## config.mk

```make
export PLATFORM = asap7
export DESIGN_NAME = ifetch_unit
export DESIGN_NICKNAME = d
export VERILOG_FILES = /design/src/rtl/mips_pkg.sv /design/src/rtl/ifetch_next_pc.sv /design/src/rtl/ifetch_unit.sv
export SDC_FILE = /design/constraint.sdc
export NUM_CORES = 1
export LEC_CHECK = 0
export BUFFER_PORTS_ARGS = -buffer_cell BUFx2_ASAP7_75t_R
export CAP_MARGIN = 20
export CORE_ASPECT_RATIO = 0.6
export CORE_MARGIN = 1.5
export CORE_UTILIZATION = 56
export CORNER = TC
export CTS_CLUSTER_SIZE = 40
export DETAILED_ROUTE_END_ITERATION = 12
export HOLD_SLACK_MARGIN = 12.0
export PLACE_DENSITY = 0.84
export SYNTH_ARGS = -nofsm -noshare
export SYNTH_HDL_FRONTEND = slang
export SYNTH_HIERARCHICAL = 1
export SYNTH_MINIMUM_KEEP_SIZE = 0
export SYNTH_SLANG_ARGS = --single-unit
```

## constraint.sdc

```tcl
# times in ps, capacitances in fF
create_clock -name clk -period 690 [get_ports clk]
set_input_delay 172.5 -clock clk [delete_from_list [all_inputs] [get_ports clk]]
set_output_delay 172.5 -clock clk [all_outputs]
set_load 0.5 [all_outputs]
```

## src/rtl/mips_pkg.sv

```systemverilog
// Shared definitions for the MIPS front end: opcodes, fetch FSM states,
// reset PC and instruction width.
package mips_pkg;

  localparam int unsigned INSTR_W = 32;

  localparam logic [31:0] PC_RESET_DEFAULT = 32'h0000_0000;

  localparam logic [5:0] R_TYPE = 6'b000000;
  localparam logic [5:0] LW     = 6'b100011;
  localparam logic [5:0] SW     = 6'b101011;
  localparam logic [5:0] BEQ    = 6'b000100;
  localparam logic [5:0] J      = 6'b000010;

  typedef enum logic [1:0] {
    REQ  = 2'd0,
    WAIT = 2'd1,
    HOLD = 2'd2
  } fetch_state_t;

endpackage

```

## src/rtl/ifetch_next_pc.sv

```systemverilog
// Next-PC selection for the fetch stage: jump, taken beq, or sequential.
// Purely combinational; jump has priority over branch.
module ifetch_next_pc
  import mips_pkg::*;
#(
  parameter int unsigned ADDR_W = 32
) (
  input  logic [ADDR_W-1:0]  pc_plus4,
  input  logic [INSTR_W-1:0] instr,
  input  logic               branch,
  input  logic               zero,
  input  logic               jump,
  output logic [ADDR_W-1:0]  next_pc
);

  logic [ADDR_W-1:0] jump_target;
  logic [ADDR_W-1:0] branch_off;
  logic              unused_opcode;

  assign jump_target   = {pc_plus4[ADDR_W-1:28], instr[25:0], 2'b00};
  assign branch_off    = {{(ADDR_W-18){instr[15]}}, instr[15:0], 2'b00};
  assign unused_opcode = ^instr[31:26];

  // Priority select of the following PC.
  always_comb begin
    next_pc = pc_plus4;
    if (jump) begin
      next_pc = jump_target;
    end else if (branch && zero) begin
      next_pc = pc_plus4 + branch_off;
    end
  end

endmodule

```

## src/rtl/ifetch_unit.sv

```systemverilog
// Instruction fetch stage: requests a word at pc, holds the returned
// instruction for the control unit until acknowledged, then advances pc.
// Optional macro IFETCH_PERF_CNT_EN adds fetch / wait-cycle counters.
module ifetch_unit
  import mips_pkg::*;
#(
  parameter int unsigned       ADDR_W   = 32,
  parameter logic [ADDR_W-1:0] PC_RESET = ADDR_W'(PC_RESET_DEFAULT)
) (
  input  logic                clk,
  input  logic                rst,
  output logic                imem_req_valid,
  input  logic                imem_req_ready,
  output logic [ADDR_W-1:0]   imem_addr,
  input  logic                imem_rsp_valid,
  input  logic [INSTR_W-1:0]  imem_rsp_data,
  output logic                instr_valid,
  output logic [INSTR_W-1:0]  instr,
  output logic [5:0]          opcode,
  output logic [5:0]          func,
  output logic [ADDR_W-1:0]   pc,
  output logic [ADDR_W-1:0]   pc_plus4,
  input  logic                instr_ack,
  input  logic                branch,
  input  logic                zero,
  input  logic                jump
`ifdef IFETCH_PERF_CNT_EN
  ,
  output logic [31:0]         perf_fetches,
  output logic [31:0]         perf_wait_cycles
`endif
);

  fetch_state_t       state, state_nxt;
  logic [ADDR_W-1:0]  pc_q;
  logic [ADDR_W-1:0]  next_pc;
  logic [INSTR_W-1:0] instr_q;
  logic               capture;
  logic               retire;

  ifetch_next_pc #(
    .ADDR_W (ADDR_W)
  ) u_next_pc (
    .pc_plus4 (pc_plus4),
    .instr    (instr_q),
    .branch   (branch),
    .zero     (zero),
    .jump     (jump),
    .next_pc  (next_pc)
  );

  // Next-state logic; capture/retire flag the datapath updates.
  always_comb begin
    state_nxt = state;
    capture   = 1'b0;
    retire    = 1'b0;
    unique case (state)
      REQ:  if (imem_req_ready) state_nxt = WAIT;
      WAIT: if (imem_rsp_valid) begin
              state_nxt = HOLD;
              capture   = 1'b1;
            end
      HOLD: if (instr_ack) begin
              state_nxt = REQ;
              retire    = 1'b1;
            end
      default: state_nxt = REQ;
    endcase
  end

  // State, PC and held-instruction registers.
  always_ff @(posedge clk) begin
    if (rst) begin
      state   <= REQ;
      pc_q    <= PC_RESET;
      instr_q <= '0;
    end else begin
      state <= state_nxt;
      if (capture) instr_q <= imem_rsp_data;
      if (retire)  pc_q    <= next_pc;
    end
  end

  assign imem_req_valid = (state == REQ);
  assign imem_addr      = pc_q;
  assign instr_valid    = (state == HOLD);
  assign instr          = instr_q;
  assign opcode         = instr_q[31:26];
  assign func           = instr_q[5:0];
  assign pc             = pc_q;
  assign pc_plus4       = pc_q + ADDR_W'(4);

`ifdef IFETCH_PERF_CNT_EN
  logic stalled;
  assign stalled = ((state == REQ)  && !imem_req_ready) ||
                   ((state == WAIT) && !imem_rsp_valid);

  // Retired-fetch and stall-cycle counters, wrapping at 2^32.
  always_ff @(posedge clk) begin
    if (rst) begin
      perf_fetches     <= '0;
      perf_wait_cycles <= '0;
    end else begin
      if (retire)  perf_fetches     <= perf_fetches + 32'd1;
      if (stalled) perf_wait_cycles <= perf_wait_cycles + 32'd1;
    end
  end
`endif

endmodule
```

==> impl_metrics.tcl, run 1 <==
set metrics [dict create \
    cts_tree "done" \
    power_density_nw_per_um2 3080 \
    end_kind "flip-flop" \
    pre_cts_ws_ps 99.6 \
    synthCells 808 \
    vias 8263 \
    min_to "state[0]" \
    die_h_um 12.9 \
    track_usage 0.119 \
    worstMarginPinSlew_ps 237 \
    worst_ep_required_time_ps 740 \
    fmax_ghz 1.67 \
    floorplan.initialDensity 0.572 \
    ant_nets 0 \
    hold_path.class "reg -> reg" \
    r2r_end "imem_addr[29]" \
    wl_m2_um 995 \
    ys_seq_elements 66 \
    wl_per_cell_um 2.62 \
    cts_root_buf "BUFx4" \
    cts_buffers 9 \
    totalWireLength_um 2590 \
    core_um2 160 \
    gp_congestion 0.612 \
    power.leakage_nw 111 \
    hp-start "state[1]" \
    die_w_um 19.5 \
    cts-htree-levels 3 \
    ff2ff_path_depth 13 \
    ys_seq_area_frac 0.210 \
    dp_hpwl_um 2020 \
    ctsResizeCount 0 \
    rsz0062_at_grt "false" \
    cp_max_fo 10 \
    grt-ovfl-total 0 \
    final.setup.tns_ps 0 \
    syn-num-nets 849 \
    fin_crit_ps 599 \
    crit_type "reg -> reg" \
    hold_depth 1 \
    cts_num_sinks 66 \
    vdd_drop_max_v 0.00149 \
    status "complete, no violations" \
    die-area_um2 252 \
    maxCapViolations 0 \
    clock_path_buffers 2 \
    setup_ws_ps 91.0 \
    ys_warn_count 33 \
    wl_m3_um 974 \
    drive_above_1_share 0.484 \
    ff2ff_setup_slack_ps 91 \
    netlist_area_um2 91.6 \
    port_buffers 181 \
    yosysUniqueCellTypes 40 \
    row_count 36 \
    drt-pass1-iter-count 6 \
    clkTransAtPathRegs_ps 23 \
    drc 0 \
    hold_violations 0 \
    syn_avg_cell_area_um2 0.113 \
    cts_hold_buffers 0 \
    grt_pass1_wl_um 3880 \
    slew_viol_final 0 \
    rr_startpoint "imem_addr[2]" \
    cp-start-kind "flip-flop" \
    insertion_delay_ps 63 \
    n_antenna_cell 0 \
    area_delta_synth_final_pct 12.5 \
    layout.nets 952 \
    ios 182 \
    grt_pass1_vias 7001 \
    slew_headroom 0.260 \
    drt-initial-drc-count 293 \
    vias_per_cell 8.36 \
    arrival_ps 649 \
    skew_ps 4.01 \
    setup_viol 0 \
    async_flop_share 0 \
    wl_m4_um 555 \
    cts_setup_buffers 0 \
    synth_ff_type "DFFHQNx1" \
    grt_max_degree 66 \
    min_period_over_period 0.868 \
]
-- per-stage QoR --
step                      cell area (um^2)  instances  power, mW  hold slack (ps)  utilization
final                                  103        988      0.317             65.4        0.644
after global routing                   103        988      0.325             68.4        0.644
after CTS                              103        988      0.317             65.8        0.644
after detailed placement               100        972      0.203             66.5        0.628
after global placement                 100        972      0.203             65.6        0.628
after floorplan                       91.6        808      0.187             62.0            -
-- worst max-delay path, stage by stage, from the launching register on --
cell	delay (ps)
DFFHQNx1	84
OR5x1	57
OR3x1	48
NOR2x1	34
AO32x1	58
NOR2x1	44
AND3x1	27
AO21x1	35
AO22x1	46
AO22x1	40
OA21x2	26
OR3x1	30
XNOR2x2	29
OA211x2	25
-- worst max-delay path by stage --
stage / cells after the start / from / to / slack [ps]
2_1_floorplan: 13 / imem_addr[2] / imem_addr[27] / 124
3_3_place_gp: 13 / imem_addr[2] / imem_addr[29] / 109
3_5_place_dp: 13 / imem_addr[2] / imem_addr[29] / 100
4_1_cts: 13 / imem_addr[2] / imem_addr[29] / 103
5_1_grt: 13 / imem_addr[2] / imem_addr[29] / 81
6_report: 13 / imem_addr[2] / imem_addr[29] / 91
-- cell type report --
cell class	count	area, um^2
Multi-Input combinational cell	547	61.0
Fill cell	883	57.0
Sequential cell	66	19.2
Timing Repair Buffer	188	13.8
Inverter	99	4.33
Clock buffer	16	2.60
Tap cell	72	2.10
-- synthesized netlist by cell type, types with 4 or more instances --
cell | instances | area share
AND2x2 | 46 | 0.044
AND3x1 | 24 | 0.023
AND4x1 | 22 | 0.025
AND5x1 | 4 | 0.0051
AO21x1 | 32 | 0.031
AO221x1 | 6 | 0.0096
AO222x2 | 16 | 0.031
AO22x1 | 9 | 0.013
AO32x1 | 6 | 0.0076
AOI21x1 | 13 | 0.017
AOI22x1 | 4 | 0.0064
BUFx2 | 95 | 0.076
DFFHQNx1 | 66 | 0.21
INVx1 | 99 | 0.047
MAJx2 | 9 | 0.013
NAND2x1 | 73 | 0.070
NOR2x1 | 14 | 0.013
NOR3x1 | 5 | 0.0088
OA211x2 | 74 | 0.094
OA21x2 | 23 | 0.026
OAI21x1 | 8 | 0.010
OR2x2 | 12 | 0.011
OR3x1 | 38 | 0.036
OR4x1 | 23 | 0.026
OR5x1 | 13 | 0.017
XNOR2x1 | 7 | 0.013
XNOR2x2 | 22 | 0.039
XOR2x2 | 28 | 0.049
-- power breakdown --
part | internal (mW) | switching (mW) | leakage (nW)
clock | 0.0742 | 0.0432 | 3.63
sequential | 0.120 | 0.00519 | 14.6
combinational | 0.0366 | 0.0377 | 93.2
total | 0.231 | 0.0860 | 111
-- logic make-up (layout without fill, tap and decap cells) --
family / Yosys count / in the layout / synth area share
AOI/OAI and AO/OA: 205 / 205 / 0.270
xor gates and xnor gates: 57 / 57 / 0.101
adders and majority gates: 10 / 10 / 0.0151
buffers and inverters: 195 / 303 / 0.124
DFF: 66 / 66 / 0.210
and+or+nand+nor: 275 / 275 / 0.280
-- registers in the layout, indices dropped and copies added (netlist names) --
register and count:
imem_addr 32, instr 32, state 2
-- metal layers --
metal / up-vias / part of all wire / global-route usage
M1: 3026 / - / -
M2: 4329 / 0.38 / 0.311
M3: 823 / 0.38 / 0.179
M4: 85 / 0.21 / 0.0761
M5: 0 / 0.026 / 0.0214
M6: 0 / 0 / 0
M7: - / 0 / 0
-- layout by cell type (no fill, tap or decap), types with 6 or more instances in the layout --
master	Yosys	layout
OA211x2	74	74
OR2x2	12	12
INVx1	99	99
XOR2x2	28	28
AO221x1	6	6
AO222x2	16	16
NOR2x1	14	14
OR3x1	38	38
AND4x1	22	22
AOI21x1	13	13
BUFx2	95	182
OR4x1	23	23
XNOR2x1	7	7
OR5x1	13	13
BUFx4	0	9
AO21x1	32	32
AO22x1	9	9
AND2x2	46	46
NAND2x1	73	73
OAI21x1	8	8
MAJx2	9	9
OA21x2	23	23
AND3x1	24	24
XNOR2x2	22	22
AO32x1	6	6
BUFx3	1	7
DFFHQNx1	66	66
Note: power is estimated with default switching activity, not from simulation.
==> run 2, diff against run 1 <==
Settings changed: BUFFER_PORTS_ARGS -buffer_cell BUFx2_ASAP7_75t_R to -buffer_cell BUFx3_ASAP7_75t_R, CELL_PAD_IN_SITES_DETAIL_PLACEMENT set to 2, CELL_PAD_IN_SITES_GLOBAL_PLACEMENT set to 2, CORE_UTILIZATION 56 to 36, PLACE_DENSITY 0.84 to not set, PLACE_DENSITY_LB_ADDON set to 0.1.
Clock period 690 ps to 740 ps, I/O delays scaled along.
==> run 2 against run 1 <==
- worst setup slack gained 11 ps
- global-route usage fell by 1.7 points
- sequential share of layout area fell by 0.36 points
- power down 16%
- combinational power is essentially flat
- utilization decreased by 22 points
- design area increased by 2.0%
- first-iteration DRC count fell by 12%
- non-clock buffer count decreased by 2
- clock power decreased by 36%
- sequential power decreased by 6%
==> impl_metrics.tcl, run 2 (synthesized netlist as in run 1, its figures left out) <==
set metrics [dict create \
    die_h_um 15.4 \
    rsz0062_at_grt "false" \
    end_kind "flip-flop" \
    final_common_cell "BUFx3" \
    cts-htree-levels 3 \
    vias 8312 \
    area_delta_synth_final_pct 14.8 \
    min_period_over_period 0.863 \
    slew_viol_final 0 \
    mostFrequentLayoutCells "BUFx3 (186), INVx1 (99), OA211x2 (74)" \
    setup_viol 0 \
    final.setup.tns_ps 0 \
    cts_root_buf "BUFx4" \
    cts_tree "done" \
    hold_path.class "reg -> reg" \
    totalWireLength_um 3100 \
    gp_congestion 0.599 \
    cts_buffers 9 \
    insertion_delay_ps 65 \
    cp_cell_sequence "OR5x1, BUFx3, OR3x1, NOR2x1, AO32x1, NOR2x1, AND3x1, AO21x1, AO22x1, AO22x1, OA21x2, OR3x1, XNOR2x2, OA211x2" \
    ctsResizeCount 0 \
    die-area_um2 362 \
    track_usage 0.102 \
    clkTransAtPathRegs_ps 22 \
    wl_per_cell_um 3.09 \
    ff2ff_setup_slack_ps 101 \
    fmax_ghz 1.57 \
    seq_area_um2 19.2 \
    grt_pass1_wl_um 4580 \
    core_um2 250 \
    die_w_um 23.6 \
    fin_crit_ps 639 \
    port_buffers 181 \
    grt_max_degree 50 \
    worst_ep_required_time_ps 792 \
    floorplan.initialDensity 0.366 \
    cp_max_fo 14 \
    drt-pass1-iter-count 4 \
    skew_ps 3.90 \
    ios 182 \
    placed_area_um2 103 \
    arrival_ps 691 \
    drive_above_1_share 0.482 \
    clock_path_buffers 2 \
    drc 0 \
    power.leakage_nw 119 \
    cts_setup_buffers 0 \
    fillers 1654 \
    status "complete, no violations" \
    vias_per_cell 8.28 \
    layout.nets 950 \
    dp_hpwl_um 2480 \
    slowest_stage "DFFHQNx1" \
    cts_num_sinks 66 \
    n_antenna_cell 0 \
    slew_headroom 0.346 \
    cts_hold_buffers 0 \
    grt_pass1_vias 7688 \
    drt-initial-drc-count 257 \
    setup_ws_ps 101 \
    row_count 45 \
    grt-ovfl-total 0 \
    power_density_nw_per_um2 2540 \
    pre_cts_ws_ps 110 \
    ant_nets 0 \
    worstMarginPinSlew_ps 209 \
    path_buf_inv 1 \
    vdd_drop_max_v 0.000951 \
    slowest_delay_ps 85 \
    multi_input_area_um2 61.0 \
    crit_type "reg -> reg" \
    maxCapViolations 0 \
    hold_violations 0 \
    cp-start-kind "flip-flop" \
    final_area_um2 105 \
    crit_family "simple AND/OR/NAND/NOR gates" \
]
==> run 2: metrics by stage <==
step / std cells / hold WS (ps) / util / total power [mW]
floorplan: 808 / 62.0 / - / 0.174
global placement: 988 / 66.5 / 0.414 / 0.195
detailed placement: 988 / 67.3 / 0.414 / 0.196
CTS: 1004 / 67.7 / 0.420 / 0.269
global route: 1004 / 70.3 / 0.420 / 0.276
finish: 1004 / 67.3 / 0.420 / 0.267
==> run 2: final timing paths <==
path | start | endpoint | cells after the start
setup / recovery | imem_addr[2] | imem_addr[29] | 14
hold / removal | state[1] | state[0] | 1
setup reg to reg | imem_addr[2] | imem_addr[29] | 14
hold reg to reg | state[1] | state[0] | 1
==> run 2: final cells by class <==
cell class | instances | share of cell area
Clock buffer | 15 | 0.0150
Clock inverter | 1 | 0.000694
Inverter | 99 | 0.0412
Multi-Input combinational cell | 547 | 0.580
Sequential cell | 66 | 0.183
Tap cell | 90 | 0.0250
Timing Repair Buffer | 186 | 0.155
==> run 2: power by group <==
group	switching, mW	leakage (nW)	internal, mW	total (mW)
Sequential	0.00487	14.6	0.112	0.117
Combinational	0.0363	103	0.0383	0.0747
Clock	0.0381	1.94	0.0368	0.0749
Total	0.0793	119	0.187	0.267
==> run 2: metal layers <==
metal | share of wire | GRT usage | wire length, um
M7 | 0 | 0 | 0
M6 | 0.0013 | 0 | 4
M5 | 0.029 | 0.0214 | 89
M4 | 0.12 | 0.0477 | 372
M3 | 0.40 | 0.169 | 1230
M2 | 0.45 | 0.259 | 1400
==> run 3, diff against run 2 <==
Clock period 740 ps to 800 ps, I/O delays scaled along.
==> run 3 against run 2 <==
- via count up 0.42%
- register-to-register slack better by 40 ps
- critical path depth down 1
- utilization up 0.34 points
- global-route usage up 0.053 points
- sequential share of layout area down 0.15 points
- combinational power down 7.0%
- wire length up 0.90%
- critical endpoint unchanged
- largest cell class unchanged
==> impl_metrics.tcl, run 3 (synthesized netlist as in run 1, its figures left out) <==
set metrics [dict create \
    cts_tree "done" \
    maxCapViolations 0 \
    die-area_um2 362 \
    multi_input_area_um2 61.0 \
    seq_area_um2 19.2 \
    final.setup.tns_ps 0 \
    wl_m3_um 1250 \
    wl_m4_um 394 \
    core_um2 250 \
    cts_root_buf "BUFx4" \
    clkTransAtPathRegs_ps 24 \
    layout.nets 949 \
    drt-initial-drc-count 213 \
    port_buffers 181 \
    worstSetupStartpoint "imem_addr[2]" \
    drive_above_1_share 0.482 \
    gp_congestion 0.596 \
    clock_path_buffers 2 \
    cts_setup_buffers 0 \
    vias 8347 \
    min_period_over_period 0.823 \
    rsz0062_at_grt "false" \
    skew_ps 4.60 \
    mostFrequentLayoutCells "BUFx3 (185), INVx1 (99), OA211x2 (74)" \
    cp_max_fo 14 \
    worst_ep_required_time_ps 852 \
    totalWireLength_um 3130 \
    wl_m2_um 1400 \
    ant_nets 0 \
    setup_viol 0 \
    worstMarginPinSlew_ps 233 \
    slew_viol_final 0 \
    fin_crit_ps 658 \
    cts-htree-levels 3 \
    status "complete, no violations" \
    die_w_um 23.6 \
    grt_max_degree 65 \
    floorplan.initialDensity 0.366 \
    p_total_mw 0.280 \
    cts_buffers 9 \
    grt_pass1_vias 7746 \
    vdd_drop_max_v 0.00114 \
    power_density_nw_per_um2 2640 \
    slew_headroom 0.273 \
    cts_hold_buffers 0 \
    hp-start "state[1]" \
    grt_pass1_wl_um 4600 \
    n_antenna_cell 0 \
    end_kind "flip-flop" \
    cts_num_sinks 66 \
    fillers 1641 \
    hold_violations 0 \
    arrival_ps 710 \
    area_delta_synth_final_pct 15.7 \
    ctsResizeCount 0 \
    track_usage 0.102 \
    grt-ovfl-total 0 \
    ios 182 \
    rr_startpoint "imem_addr[2]" \
    dp_hpwl_um 2480 \
    final_common_cell "BUFx3" \
    vias_per_cell 8.32 \
    crit_type "reg -> reg" \
    wl_per_cell_um 3.12 \
    hold_path.class "reg -> reg" \
    drc 0 \
    drt-pass1-iter-count 4 \
    fmax_ghz 1.52 \
    cp-start-kind "flip-flop" \
    insertion_delay_ps 66 \
    die_h_um 15.4 \
    row_count 45 \
    power.leakage_nw 121 \
]
run 3: cell count changes in the layout (fill, tap and decap cells not counted):
cell	delta
INVx3	-1
BUFx4f	-1
BUFx2	-2
BUFx10	+2
BUFx24	+2
BUFx3	-1
run 3: worst max-delay path: stages, from the launching register on:
cell and delay (ps):
DFFHQNx1 85, OR5x1 93, OR3x1 60, NOR2x1 33, AO32x1 58, NOR2x1 44
AND3x1 28, AO21x1 36, AO22x1 48, AO22x1 40, OA21x2 27, OR3x1 31
XNOR2x2 30, OA211x2 25
run 3: cell type report:
class / instances / share of cell area
clock buffer: 16 / 0.0245
multi-input combinational: 547 / 0.576
timing repair buffer: 185 / 0.153
inverter: 99 / 0.0409
tap: 90 / 0.0248
sequential: 66 / 0.182
run 3: final timing paths:
check / endpoint / slack (ps) / cells after the start
setup reg to reg: imem_addr[29] / 142 / 13
hold / removal: state[0] / 68 / 1
hold reg to reg: state[0] / 68 / 1
setup / recovery: imem_addr[29] / 142 / 13
run 3: report_power, final:
group / switching [mW] / leakage [nW] / internal [mW]
clock: 0.0379 / 3.63 / 0.0640
sequential: 0.00447 / 14.6 / 0.104
combinational: 0.0339 / 103 / 0.0355
run 3: per-layer routing:
layer / up-vias / part of all wire / global-route usage
M1: 3020 / - / -
M2: 4677 / 0.45 / 0.255
M3: 540 / 0.40 / 0.171
M4: 108 / 0.13 / 0.0556
M5: 2 / 0.027 / 0.0198
M6: 0 / 0 / 0
M7: - / 0 / 0
run 3: stage by stage:
step                hold WS, ps  worst slack [ps]  instances  utilization  cell area, um^2
CTS                        68.3               150       1003        0.424              106
global placement           66.3               167        987        0.414              103
global route               69.7               125       1003        0.424              106
floorplan                  62.0               234        808            -             91.6
finish                     67.9               142       1003        0.424              106
detailed placement         68.2               151        987        0.414              103
